**config.mk**
```make
export PLATFORM = ihp-sg13g2
export DESIGN_NAME = sar_controller_flat
export DESIGN_NICKNAME = d
export VERILOG_FILES = /design/src/rtl/sar_if.sv /design/src/rtl/sar_controller.sv /design/src/flat_wrapper.sv
export SDC_FILE = /design/constraint.sdc
export NUM_CORES = 1
export LEC_CHECK = 0
export BUFFER_PORTS_ARGS = -buffer_cell sg13g2_buf_4
export CAP_MARGIN = 20
export CORE_AREA = 35 35 98 101
export DETAILED_ROUTE_END_ITERATION = 10
export DIE_AREA = 0 0 133 136
export GPL_ROUTABILITY_DRIVEN = 0
export GPL_TIMING_DRIVEN = 0
export PLACE_DENSITY = 0.5
export SLEW_MARGIN = 0
export SYNTH_ARGS = -nofsm -noshare
export SYNTH_HDL_FRONTEND = slang
export SYNTH_SLANG_ARGS = --single-unit
```
**constraint.sdc**
```tcl
create_clock -name clk -period 2.05 [get_ports clk]
set_input_delay 0.1025 -clock clk [delete_from_list [all_inputs] [get_ports clk]]
set_output_delay 0.1025 -clock clk [all_outputs]
set_load 0.02 [all_outputs]
```
**src/rtl/sar_if.sv**
```systemverilog
// sar_if: handshake and comparator bus between the SAR search controller
// and its environment (requester plus 4-bit magnitude comparator).
//   start             requester -> controller  conversion request
//   greater/lesser/equal  comparator -> controller  A vs trial outcome
//   trial             controller -> comparator B operand
//   result/busy/done/error  controller -> requester  conversion status
// Modport master is the controller side, slave is the environment side.
interface sar_if #(
  parameter int WIDTH = 4
);
  logic             start;
  logic             greater;
  logic             lesser;
  logic             equal;
  logic [WIDTH-1:0] trial;
  logic [WIDTH-1:0] result;
  logic             busy;
  logic             done;
  logic             error;

  modport master (
    input  start, greater, lesser, equal,
    output trial, result, busy, done, error
  );

  modport slave (
    output start, greater, lesser, equal,
    input  trial, result, busy, done, error
  );
endinterface

```
**src/rtl/sar_controller.sv**
```systemverilog
// sar_controller: successive-approximation search controller. Drives a
// registered trial code to the comparator B operand and resolves the value
// on the comparator A operand one bit per cycle, MSB first, with early exit
// when the comparator reports equality.
//   clk   rising-edge clock
//   rst   asynchronous active-high reset
//   bus   sar_if.master: start in; greater/lesser/equal in;
//         trial/result/busy/done/error out (all registered)
module sar_controller #(
  parameter int WIDTH = 4
) (
  input  logic  clk,
  input  logic  rst,
  sar_if.master bus
);

  localparam int IDX_W = (WIDTH > 1) ? $clog2(WIDTH) : 1;
  localparam logic [WIDTH-1:0] MSB_CODE  = WIDTH'(1) << (WIDTH - 1);
  localparam logic [IDX_W-1:0] IDX_START = IDX_W'(WIDTH - 1);

  typedef enum logic [1:0] {
    S_IDLE,
    S_TEST,
    S_DONE
  } state_t;

  state_t           r_state;
  logic [WIDTH-1:0] r_trial;
  logic [WIDTH-1:0] r_result;
  logic [IDX_W-1:0] r_idx;
  logic             r_busy;
  logic             r_done;
  logic             r_error;

  logic [WIDTH-1:0] w_bit_cur;
  logic [WIDTH-1:0] w_bit_nxt;
  logic             w_onehot;
  logic             w_idx_zero;

  always_comb begin
    // One-hot masks for the bit under test and the next bit down.
    w_bit_cur  = WIDTH'(1) << r_idx;
    w_bit_nxt  = w_bit_cur >> 1;
    // Exactly one comparator flag high: odd parity rules out two-high,
    // the AND term rules out all-three-high.
    w_onehot   = (bus.greater ^ bus.lesser ^ bus.equal) &
                 ~(bus.greater & bus.lesser & bus.equal);
    w_idx_zero = (r_idx == '0);
  end

  always_ff @(posedge clk or posedge rst) begin
    if (rst) begin
      r_state  <= S_IDLE;
      r_trial  <= '0;
      r_result <= '0;
      r_idx    <= IDX_START;
      r_busy   <= 1'b0;
      r_done   <= 1'b0;
      r_error  <= 1'b0;
    end else begin
      case (r_state)
        S_IDLE: begin
          r_done <= 1'b0;
          if (bus.start) begin
            r_state <= S_TEST;
            r_trial <= MSB_CODE;
            r_idx   <= IDX_START;
            r_error <= 1'b0;
            r_busy  <= 1'b1;
          end
        end

        S_TEST: begin
          if (!w_onehot) begin
            // Inconsistent comparator: report the code under test as-is.
            r_error  <= 1'b1;
            r_result <= r_trial;
            r_state  <= S_DONE;
            r_busy   <= 1'b0;
            r_done   <= 1'b1;
          end else if (bus.equal) begin
            r_result <= r_trial;
            r_state  <= S_DONE;
            r_busy   <= 1'b0;
            r_done   <= 1'b1;
          end else if (bus.greater) begin
            if (w_idx_zero) begin
              // A above an all-bits-resolved trial cannot happen with a
              // consistent comparator.
              r_error  <= 1'b1;
              r_result <= r_trial;
              r_state  <= S_DONE;
              r_busy   <= 1'b0;
              r_done   <= 1'b1;
            end else begin
              r_trial <= r_trial | w_bit_nxt;
              r_idx   <= r_idx - 1'b1;
            end
          end else begin
            if (w_idx_zero) begin
              r_result <= r_trial & ~WIDTH'(1);
              r_state  <= S_DONE;
              r_busy   <= 1'b0;
              r_done   <= 1'b1;
            end else begin
              r_trial <= (r_trial & ~w_bit_cur) | w_bit_nxt;
              r_idx   <= r_idx - 1'b1;
            end
          end
        end

        S_DONE: begin
          // Single-cycle pulse; start is deliberately not looked at here.
          r_done  <= 1'b0;
          r_state <= S_IDLE;
        end

        default: begin
          r_state <= S_IDLE;
          r_busy  <= 1'b0;
          r_done  <= 1'b0;
        end
      endcase
    end
  end

  assign bus.trial  = r_trial;
  assign bus.result = r_result;
  assign bus.busy   = r_busy;
  assign bus.done   = r_done;
  assign bus.error  = r_error;

endmodule
```
**src/flat_wrapper.sv**
```systemverilog
// flat-port wrapper written by rule: the top's interface ports become plain ports
module sar_controller_flat 
#(
  parameter int WIDTH = 4
)
  (clk, rst, bus_start, bus_greater, bus_lesser, bus_equal, bus_trial, bus_result, bus_busy, bus_done, bus_error);
  sar_if #(.WIDTH(WIDTH)) bus_i ();
  input  logic clk;
  input  logic rst;
  input wire logic [$bits(bus_i.start)-1:0] bus_start;
  input wire logic [$bits(bus_i.greater)-1:0] bus_greater;
  input wire logic [$bits(bus_i.lesser)-1:0] bus_lesser;
  input wire logic [$bits(bus_i.equal)-1:0] bus_equal;
  output wire logic [$bits(bus_i.trial)-1:0] bus_trial;
  output wire logic [$bits(bus_i.result)-1:0] bus_result;
  output wire logic [$bits(bus_i.busy)-1:0] bus_busy;
  output wire logic [$bits(bus_i.done)-1:0] bus_done;
  output wire logic [$bits(bus_i.error)-1:0] bus_error;
  assign bus_i.start = bus_start;
  assign bus_i.greater = bus_greater;
  assign bus_i.lesser = bus_lesser;
  assign bus_i.equal = bus_equal;
  assign bus_trial = bus_i.trial;
  assign bus_result = bus_i.result;
  assign bus_busy = bus_i.busy;
  assign bus_done = bus_i.done;
  assign bus_error = bus_i.error;
  sar_controller #(.WIDTH(WIDTH)) u_core (.clk(clk), .rst(rst), .bus(bus_i));
endmodule
```
# == Word level (Yosys, flattened, before mapping) ==
# Index checks and enable logic that the tools add are counted.
# word_totals
register_bits,15
word_cells,75
inputBits,6
# classes
n_addsub,1
muxes,36
n_reduce_logical,8
eq_ne,11
shift,1
bitwise,11
# ops
operator,count
$mux W4,11
$mux W2,8
$mux W1,12
$ne A3 B3 Y1 const B,4
$reduce_and A5 Y1,2
$or A4 B3 Y4,2
$pmux W2 S2,2
$pmux W4 S2,1
$ne A2 B2 Y1 const B,3
$and A4 B4 Y4,1
$logic_not A2 Y1,2
$ne A4 B4 Y1 const B,1
$not A4 Y4,1
$reduce_and A2 Y1,2
$shl A1 B2 Y4 const A,1
$and A1 B1 Y1,3
$pmux W1 S3,1
$reduce_and A3 Y1,1
$eq A2 B1 Y1 const B,1
$eq A2 B2 Y1 const B,1
$ne A2 B1 Y1 const B,1
$not A1 Y1,2
$pmux W1 S2,1
$reduce_bool A2 Y1,1
other kinds (2),3

# == Logic depth before layout (Yosys ltp) ==
# Gate-level depths: netlist of the first run.
# logic_depth
depth_word,9
depth_mapped,4
depth_no_buf,4

# == Worst setup path after synthesis of the first run ==
# Ideal clock, no wire load.
# synth_timing
path_type,flip-flop to flip-flop
from,register u_core.r_idx[0]
to,register u_core.r_result[1] (netlist: u_core.bus.result[1])
n_path_buf,0
setup_ns,0.122
period_less_slack_ns,0.842
t_required_ns,1.928
slack_ns,1.208
arrival_time_ns,0.720
path_stages_with_launch,5
path_cell_list,dfrbpq_1 > a21oi_1 > nor2b_2 > nor2_2 > mux2_1
# synth_via
elab_chain_len,3
# synth_lines
element,line,source
from (decl),sar_controller.sv:30,logic [IDX_W-1:0] r_idx;
from (signal assigned),sar_controller.sv:97,r_idx <= r_idx - 1'b1;
from (signal assigned),sar_controller.sv:107,r_idx <= r_idx - 1'b1;
$logic_not A2 Y1,sar_controller.sv:48,w_idx_zero = (r_idx == '0);
$ne A3 B3 Y1 (no source line),-,
$reduce_and A2 Y1 (no source line),-,
to (signal assigned),sar_controller.sv:77,r_result <= r_trial;
to (signal assigned),sar_controller.sv:82,r_result <= r_trial;
to (signal assigned),sar_controller.sv:91,r_result <= r_trial;
to (decl),sar_controller.sv:29,logic [WIDTH-1:0] r_result;
# Every way passes these cells.
# A chain may end at the register's enable or synchronous reset.

# == Worst setup path in the final report of the first run ==
# Same ends and word-level chain as after synthesis.

==> results.yml, run 1 <==
worst_setup_path:
  crit_fanout: 8
  end_kind: "flop"
  reg2reg_to: "u_core.bus.result[1]"
  path_cells: "a21oi_1 > nor2b_2 > nor2_2 > mux2_1"
  regToRegSetupSlack_ns: 1.06
  slowest_stage: "dfrbpq_1"
  crit_type: "reg2reg"
  rr_startpoint: "u_core.r_idx[0]"
  worstSetupStartpoint: "u_core.r_idx[0]"
  start_kind: "flop"
  cpPeakStageDelay_ns: 0.27
  setup.worst_path.end: "u_core.bus.result[1]"
  crit_arrival_ns: 1.05
  ff2ff_path_depth: 4
  crit_required_ns: 2.11
layout:
  nNetsFinal: 96
  area_growth_pct: 23.7
  layout-drive-gt1-share: 0.303
  n_antenna_cell: 0
  stdcell_count: 89
sta:
  drv_slew: 0
  final-setup-viol-count: 0
  worst_pin_slew_ns: 0.227
  max_slew_margin: 0.910
  rsz0062_at_grt: "no"
  finalCritPeriodShare: 0.483
  skew_ns: 0.00345
  hold_viol_final: 0
  finalWorstPathRequiredPeriod_ns: 0.990
  drv_fanout: 0
  tns_ns: 0
  fmax_mhz: 1010
  setup_slack_ns: 1.06
logic_synthesis:
  syn_area_um2: 1260
  synthCells: 65
  syn_nets: 71
  ys_ff_latch: 15
  ys_types: 23
  ys_seq_area_frac: 0.584
  avgSynthCellArea_um2: 19.3
  ys_warn_count: 1
floorplanning:
  die_x_um: 133
  tapCellCount: 0
  num_io_pins: 17
  initial_utilization: 0.331
  core_um2: 3800
  dieArea_um2: 18100
  chipHeight_um: 136
  rows: 16
clock_tree:
  clock_latency_ns: 0.17
  post-cts-setup-buffer-count: 0
  htreeDepth: 2
  cts.clk_slew.worst_paths_ns: 0.05
  clk_path_buf_depth: 2
  ctsHoldBuffers: 0
  cts_made_buffers: 5
  cts-resized-gates: 0
  clock_sinks: 15
  cts-root-buf: "buf_2"
  cts_tree: "done"
grt:
  grt_first_pass_wirelength_mm: 3.60
  first_global_vias: 551
  grt_overflow: 0
  antenna_found_initial: 0
  gr-usage-all-layers: 0.0195
  grt_max_degree: 9
worst_hold_path:
  holdCritPathClass: "in2reg"
detailed_routing:
  dr.pass1.iters: 2
  vias: 495
  metal4_wirelength_um: 10
  drt_iter0_markers: 4
  drt-total-wl_mm: 2.43
  wl_metal3_mm: 1.11
  detail-route-antenna-nets: 0
  drcViolationCount: 0
  wire_per_inst_um: 27.3
  wl_metal2_mm: 1.31
  via_per_inst: 5.56
place:
  dp_slack_ns: 1.05
  hpwl_mm: 1.93
  placed_cells: 83
  port_buffers: 16
pwr:
  finalPower_uw: 848
  leakagePower_uw: 0.148
  ir_worst_vdd_mv: 3.77
  power_density_nw_per_um2: 545
flow_run:
  maxCapViolations: 0
status:
  status: "completed"
-- per-stage QoR --
stage               hold slack (ns)  utilization  instance area [µm²]
global placement              0.271        0.392                 1490
CTS                           0.129        0.409                 1550
finish                        0.137        0.409                 1550
detailed placement            0.276        0.396                 1500
floorplan                     0.234            -                 1260
global route                  0.125        0.409                 1550
-- registers in the layout (all words and copies together) (netlist names) --
signal	cells
u_core.bus.busy	1
u_core.bus.result	4
u_core.bus.done	1
u_core.bus.trial	4
u_core.r_state	2
u_core.bus.error	1
u_core.r_idx	2
-- metal layers --
metal,part of all wire,track usage,vias up
Metal1,-,-,282
Metal2,0.54,0.0449,211
Metal3,0.46,0.0342,2
Metal4,0.0041,0,0
Metal5,0,0,-
-- power by group --
part	internal, µW	switching, µW	total [µW]
logic	109	96.0	205
registers	494	37.4	531
clock network	49.6	62.1	112
total	652	196	848
-- cell families (layout without fill, tap and decap cells) --
logic type | after synthesis | in the layout | synth area share
flip-flops | 15 | 15 | 0.584
buffers and inverters | 6 | 30 | 0.0260
AND/OR/NAND/NOR | 23 | 23 | 0.188
AO/OA/AOI/OAI | 15 | 15 | 0.121
XOR/XNOR | 2 | 2 | 0.0231
multiplexers | 4 | 4 | 0.0577
-- layout by cell type (no fill, tap or decap) --
master    netlist  layout
and2_1          2       2
a22oi_1         2       2
mux2_1          4       4
buf_4           0      16
nand2b_2        1       1
nor3_2          1       1
nor2b_2         2       2
or2_1           1       1
a21oi_1         5       5
o21ai_1         5       5
nor4_2          1       1
dfrbpq_1       15      15
buf_1           0       2
buf_2           0       5
xor2_1          1       1
nor2_1          4       4
inv_1           6       7
a221oi_1        1       1
a21o_1          2       2
nand3_1         1       1
nand3b_1        1       1
nor2b_1         4       4
xnor2_1         1       1
nand2b_1        2       2
nor2_2          1       1
nand2_1         2       2
-- critical path: cells and delay by family (launching register included) --
kind             cells  cell delay, ns
AO/OA/AOI/OAI        1            0.12
AND/OR/NAND/NOR      2            0.29
multiplexers         1            0.20
flip-flops           1            0.27
-- cell usage after synthesis, drive strengths merged --
| library cell | number | share of area |
|---|---|---|
| xor2 | 1 | 0.012 |
| nand3b | 1 | 0.010 |
| a22oi | 2 | 0.017 |
| xnor2 | 1 | 0.012 |
| o21ai | 5 | 0.036 |
| a21oi | 5 | 0.036 |
| a21o | 2 | 0.020 |
| nand2b | 3 | 0.026 |
| nand3 | 1 | 0.0072 |
| mux2 | 4 | 0.058 |
| nor4 | 1 | 0.017 |
| and2 | 2 | 0.014 |
| inv | 6 | 0.026 |
| nand2 | 2 | 0.012 |
| nor3 | 1 | 0.013 |
| dfrbpq | 15 | 0.58 |
| a221oi | 1 | 0.012 |
| nor2 | 5 | 0.032 |
| or2 | 1 | 0.0072 |
| nor2b | 6 | 0.049 |
-- worst min-delay path by stage --
stage | startpoint | to | slack (ns) | cells past startpoint
after detailed placement | u_core.r_state[1] | u_core.r_state[0] | 0.28 | 1
after global placement | u_core.r_state[1] | u_core.r_state[0] | 0.27 | 1
after global routing | bus_greater | u_core.bus.trial[3] | 0.12 | 3
final | bus_greater | u_core.bus.trial[3] | 0.14 | 3
after CTS | bus_greater | u_core.bus.trial[3] | 0.13 | 3
after floorplan | bus_greater | u_core.bus.trial[3] | 0.23 | 2
-- final cells by class --
cell class	instances	area (µm²)
Multi-Input combinational cell	44	490
Inverter	6	32.7
Clock buffer	5	45.4
Timing Repair Buffer	18	247
Fill cell	244	2250
Sequential cell	15	735
Clock inverter	1	5.44
(Power assumes the default switching activity.)
==> run 2, diff against run 1 <==
==> constraint.sdc (replaced) <==
create_clock -name clk -period 1 [get_ports clk]
set_input_delay 0.05 -clock clk [delete_from_list [all_inputs] [get_ports clk]]
set_output_delay 0.05 -clock clk [all_outputs]
set_load 0.02 [all_outputs]
==> results.yml, run 2 (same netlist as run 1, synthesis figures left out) <==
status:
  status: "completed"
flow_run:
  maxCapViolations: 0
floorplanning:
  dieArea_um2: 18100
  initial_utilization: 0.331
  num_io_pins: 17
  core_um2: 3800
  die_x_um: 133
  tapCellCount: 0
  chipHeight_um: 136
  rows: 16
sta:
  fmax_mhz: 1080
  max_slew_margin: 0.910
  timing.hold.ws_ns: 0.0817
  setup_slack_ns: 0.0701
  hold_viol_final: 0
  finalWorstPathRequiredPeriod_ns: 0.930
  tns_ns: 0
  worst_pin_slew_ns: 0.227
  rsz0062_at_grt: "no"
  skew_ns: 0.00334
  drv_slew: 0
  final-setup-viol-count: 0
  drv_fanout: 0
  finalCritPeriodShare: 0.930
worst_setup_path:
  regToRegSetupSlack_ns: 0.07
  start_kind: "flop"
  crit_arrival_ns: 0.99
  crit_required_ns: 1.06
  rr_startpoint: "u_core.r_state[1]"
  reg2reg_to: "u_core.bus.trial[0]"
  crit_type: "reg2reg"
  crit_fanout: 6
  end_kind: "flop"
  ff2ff_path_depth: 4
clock_tree:
  clock_latency_ns: 0.18
  cts-root-buf: "buf_2"
  clk_path_buf_depth: 2
  ctsHoldBuffers: 0
  cts_made_buffers: 5
  htreeDepth: 2
  cts.clk_slew.worst_paths_ns: 0.05
  cts_tree: "done"
  clock_sinks: 15
detailed_routing:
  drcViolationCount: 0
  vias: 502
  via_per_inst: 5.46
  drt_iter0_markers: 3
  wire_per_inst_um: 26.3
  drt-total-wl_mm: 2.42
  dr.pass1.iters: 4
  detail-route-antenna-nets: 0
place:
  placed_area_um2: 1500
  hpwl_mm: 1.93
  port_buffers: 16
  dp_slack_ns: -0.00409
  placed_cells: 83
grt:
  first_global_vias: 550
  grt_first_pass_wirelength_mm: 3.60
  grt_max_degree: 9
  antenna_found_initial: 0
  grt_overflow: 0
  gr-usage-all-layers: 0.0195
layout:
  final_common_cell: "buf_4"
  nNetsFinal: 99
  layout-drive-gt1-share: 0.315
  area_growth_pct: 26.8
  stdcell_count: 92
  final_cell_mix: "buf_4 (16), dfrbpq_1 (14), inv_1 (7)"
  n_antenna_cell: 0
  fin_area_um2: 1590
worst_hold_path:
  whs_endpoint: "u_core.bus.trial[3]"
  min-delay-start: "bus_greater"
  holdCritPathClass: "in2reg"
  holdPathStages: 3
pwr:
  ir_worst_vdd_mv: 7.74
  power_density_nw_per_um2: 1110
  leakagePower_uw: 0.147
[run 2: cell count changes in the layout (fill, tap and decap cells not counted), sizes merged]
cell  before  now
buf       23   26
[run 2: cell type report]
class / count / area (µm²)
Multi-Input combinational cell: 44 / 490
Clock buffer: 5 / 45.4
Fill cell: 238 / 2210
Inverter: 6 / 32.7
Timing Repair Buffer: 21 / 285
Clock inverter: 1 / 5.44
Sequential cell: 15 / 737
[run 2: worst max path at each step]
stage | from | endpoint | slack, ns | depth (start not counted)
2_1_floorplan | u_core.r_idx[0] | u_core.bus.result[1] | 0.16 | 4
3_3_place_gp | u_core.r_idx[0] | u_core.bus.result[0] | 0.01 | 4
3_5_place_dp | u_core.r_idx[0] | u_core.bus.result[3] | -0.004 | 4
4_1_cts | u_core.r_idx[1] | u_core.bus.result[3] | 0.01 | 4
5_1_grt | u_core.r_state[1] | u_core.bus.trial[0] | 0.02 | 4
6_report | u_core.r_state[1] | u_core.bus.trial[0] | 0.07 | 4
[run 2: where the power goes]
part	switching [µW]	total (µW)	internal, µW
sequential	77.5	1090	1020
clock	129	230	102
combinational	201	442	241
total	407	1770	1360
[run 2: repair_timing]
| item | 4_1_cts | 5_1_grt |
|---|---|---|
| gates resized for setup | 1 | 0 |
| pin swaps | 1 | 1 |
| setup buffers | 0 | 3 |
| endpoints found under the setup margin | 4 | 4 |
[run 2: layer usage]
metal / vias to the layer above / track usage / routed length, µm
Metal5: - / 0 / 0
Metal4: 0 / 0 / 23
Metal3: 5 / 0.0342 / 1080
Metal2: 210 / 0.0451 / 1320
Metal1: 287 / - / -
[run 2: worst max-delay path, cell delays in order (launching register included)]
cell and delay, ns:
dfrbpq_1 0.20, nand2b_2 0.18, nor3_2 0.18, nor2b_2 0.16
a21o_1 0.10
[run 2: stage by stage]
step / util / power, µW
floorplan: - / 1320
global placement: 0.392 / 1530
detailed placement: 0.396 / 1540
CTS: 0.409 / 1770
global route: 0.419 / 1850
finish: 0.419 / 1770
==> run 3, diff against run 2 <==
--- a/config.mk
+++ b/config.mk
@@ -5,6 +5,7 @@
 export SDC_FILE = /design/constraint.sdc
 export NUM_CORES = 1
 export LEC_CHECK = 0
+export ABC_AREA = 1
 export BUFFER_PORTS_ARGS = -buffer_cell sg13g2_buf_4
 export CAP_MARGIN = 20
 export CORE_AREA = 35 35 98 101
@@ -12,7 +13,7 @@
 export DIE_AREA = 0 0 133 136
 export GPL_ROUTABILITY_DRIVEN = 0
 export GPL_TIMING_DRIVEN = 0
-export PLACE_DENSITY = 0.5
+export PLACE_DENSITY = 0.51
 export SLEW_MARGIN = 0
 export SYNTH_ARGS = -nofsm -noshare
 export SYNTH_HDL_FRONTEND = slang
==> results.yml, run 3 <==
worst_setup_path:
  reg2reg_to: "u_core.r_idx[0]"
  rr_startpoint: "u_core.r_idx[1]"
  crit_type: "reg2reg"
  worstSetupStartpoint: "u_core.r_idx[1]"
  regToRegSetupSlack_ns: 0.10
  crit_fanout: 8
  crit_required_ns: 1.06
  ff2ff_path_depth: 8
  end_kind: "flop"
  start_kind: "flop"
  crit_arrival_ns: 0.96
logic_synthesis:
  ys_ff_latch: 15
  synth_ff_type: "dfrbpq_1"
  ys_seq_area_frac: 0.556
  syn_area_um2: 1320
  avgSynthCellArea_um2: 15.4
  synth_compound_area_frac: 0.146
  synth_area_leader_cell: "dfrbpq_1"
  synth_comb_area_leader: "simple AND/OR/NAND/NOR gates"
  synth.most_common_cell: "nand2_1"
  synth_commonest_cells: "nand2_1 (20), dfrbpq_1 (15), inv_1 (15)"
  ys_warn_count: 1
  synthXorXnorAreaFrac: 0.0110
  synth.mux.area_fraction: 0
  synth_top_area_share: 0.556
  syn_nets: 92
  synthCells: 86
  synthTopCellsByArea: "dfrbpq_1 (56%), nand2_1 (11%), o21ai_1 (8.2%), inv_1 (6.2%), a21oi_1 (3.4%)"
  ys_types: 16
  synthSimpleGateAreaFrac: 0.220
floorplanning:
  die_x_um: 133
  rows: 16
  core_um2: 3800
  num_io_pins: 17
  dieArea_um2: 18100
  chipHeight_um: 136
  initial_utilization: 0.347
  tapCellCount: 0
detailed_routing:
  vias: 638
  drcViolationCount: 0
  drt_iter0_markers: 39
  drt-total-wl_mm: 2.70
  top_layer_used: "Metal4"
  wl_metal3_mm: 1.37
  detail-route-antenna-nets: 0
  wl_metal2_mm: 1.31
  metal4_wirelength_um: 20
  wire_per_inst_um: 22.1
  via_per_inst: 5.23
  dr.pass1.iters: 4
sta:
  drv_slew: 0
  worst_pin_slew_ns: 0.234
  skew_ns: 0.00529
  finalWorstPathRequiredPeriod_ns: 0.896
  finalCritPeriodShare: 0.896
  tns_ns: 0
  fmax_mhz: 1120
  max_slew_margin: 0.907
  final-setup-viol-count: 0
  setup_slack_ns: 0.104
  hold_viol_final: 0
  drv_fanout: 0
  rsz0062_at_grt: "no"
pwr:
  clkPwrFrac: 0.099
  power_frac_seq: 0.525
  sw_frac_of_total: 0.305
  internal_power_uw: 1690
  p_switching_uw: 743
  power_density_nw_per_um2: 1420
  leakagePower_uw: 0.137
  ir_worst_vdd_mv: 3.50
  p_comb_frac: 0.376
grt:
  antenna_found_initial: 0
  grt_overflow: 0
  grt_max_degree: 9
  gr-usage-all-layers: 0.0211
  grt_first_pass_wirelength_mm: 4.01
  first_global_vias: 624
clock_tree:
  cts_tree: "done"
  clk_path_buf_depth: 2
  cts_made_buffers: 5
  clock_latency_ns: 0.19
  ctsHoldBuffers: 0
  clock_sinks: 15
  cts.clk_slew.worst_paths_ns: 0.05
  htreeDepth: 2
  cts-root-buf: "buf_2"
place:
  port_buffers: 16
  hpwl_mm: 2.07
  dp_slack_ns: -0.0451
worst_hold_path:
  holdPathStages: 3
  min-delay-start: "bus_start"
  holdCritPathClass: "in2reg"
  whs_endpoint: "u_core.bus.busy"
layout:
  area_growth_pct: 30.2
  nNetsFinal: 129
  final_common_cell: "nand2_1"
  n_antenna_cell: 0
  postLayoutCoreUtil: 0.452
  layout-drive-gt1-share: 0.262
  final_cell_mix: "nand2_1 (20), buf_4 (17), inv_1 (15)"
status:
  status: "completed"
flow_run:
  maxCapViolations: 0
-- run 3: cell types whose count changed after synthesis, sizes merged, moves of 2 or more --
cell	before	now
nand3	1	4
nor2b	6	0
nor2	5	2
nand2b	3	1
inv	6	16
mux2	4	0
o21ai	5	12
nand2	2	23
a22oi	2	0
-- run 3: layout make-up --
cell class	instances	area [µm²]
fillers	245	2080
flip-flops and latches	15	738
multi-input cells	55	497
repair buffers	30	343
inverters	16	90.7
clock buffers	5	45.4
clock inverters	1	5.44
-- run 3: critical path, cell delays in order, from the launching register on --
cell      delay [ns]
dfrbpq_2        0.22
nand2_2         0.07
nand2_1         0.04
nand2b_2        0.10
nand2_2         0.07
nand2_2         0.05
buf_4           0.12
inv_2           0.04
a21oi_1         0.07
-- run 3: kinds of logic (layout without fill, tap and decap cells) --
family | after synthesis | count (layout)
buf+inv | 16 | 52
flops | 15 | 15
simple gates | 34 | 34
xor+xnor | 1 | 1
compound gates | 20 | 20
-- run 3: worst max path at each step --
| stage | end | slack (ns) | cells past startpoint |
|---|---|---|---|
| finish | u_core.r_idx[0] | 0.10 | 8 |
| global route | u_core.r_idx[0] | 0.009 | 8 |
| CTS | u_core.bus.result[3] | 0.03 | 7 |
| detailed placement | u_core.bus.trial[0] | -0.05 | 8 |
| global placement | u_core.bus.trial[0] | -0.04 | 7 |
| floorplan | u_core.bus.trial[0] | 0.13 | 7 |
-- run 3: repair_timing --
item,4_1_cts,5_1_grt
pin swaps,0,1
hold endpoints to repair,0,0
resized for setup,2,4
setup endpoints to repair,9,11
setup buffers,0,10
-- run 3: per-stage QoR --
| stage | instances | hold slack [ns] | total power (µW) | cell area [µm²] |
|---|---|---|---|---|
| floorplan | 86 | 0.170 | 1740 | 1320 |
| global placement | 102 | 0.252 | 2110 | 1550 |
| detailed placement | 106 | 0.253 | 2130 | 1580 |
| CTS | 112 | 0.0561 | 2380 | 1640 |
| global route | 122 | 0.0522 | 2600 | 1720 |
| finish | 122 | 0.0604 | 2440 | 1720 |
-- run 3: routing by layer --
| metal | vias to the layer above | global-route usage |
|---|---|---|
| Metal1 | 356 | - |
| Metal2 | 275 | 0.0434 |
| Metal3 | 7 | 0.0410 |
| Metal4 | 0 | 0 |
| Metal5 | - | 0 |
-- run 3: power by group through the flow --
stage	clock (µW)	sequential (µW)	combinational, µW
after floorplan	0	1370	370
after global placement	0	1290	817
after detailed placement	0	1300	835
after CTS	248	1290	851
after global routing	274	1300	1030
final	242	1280	916
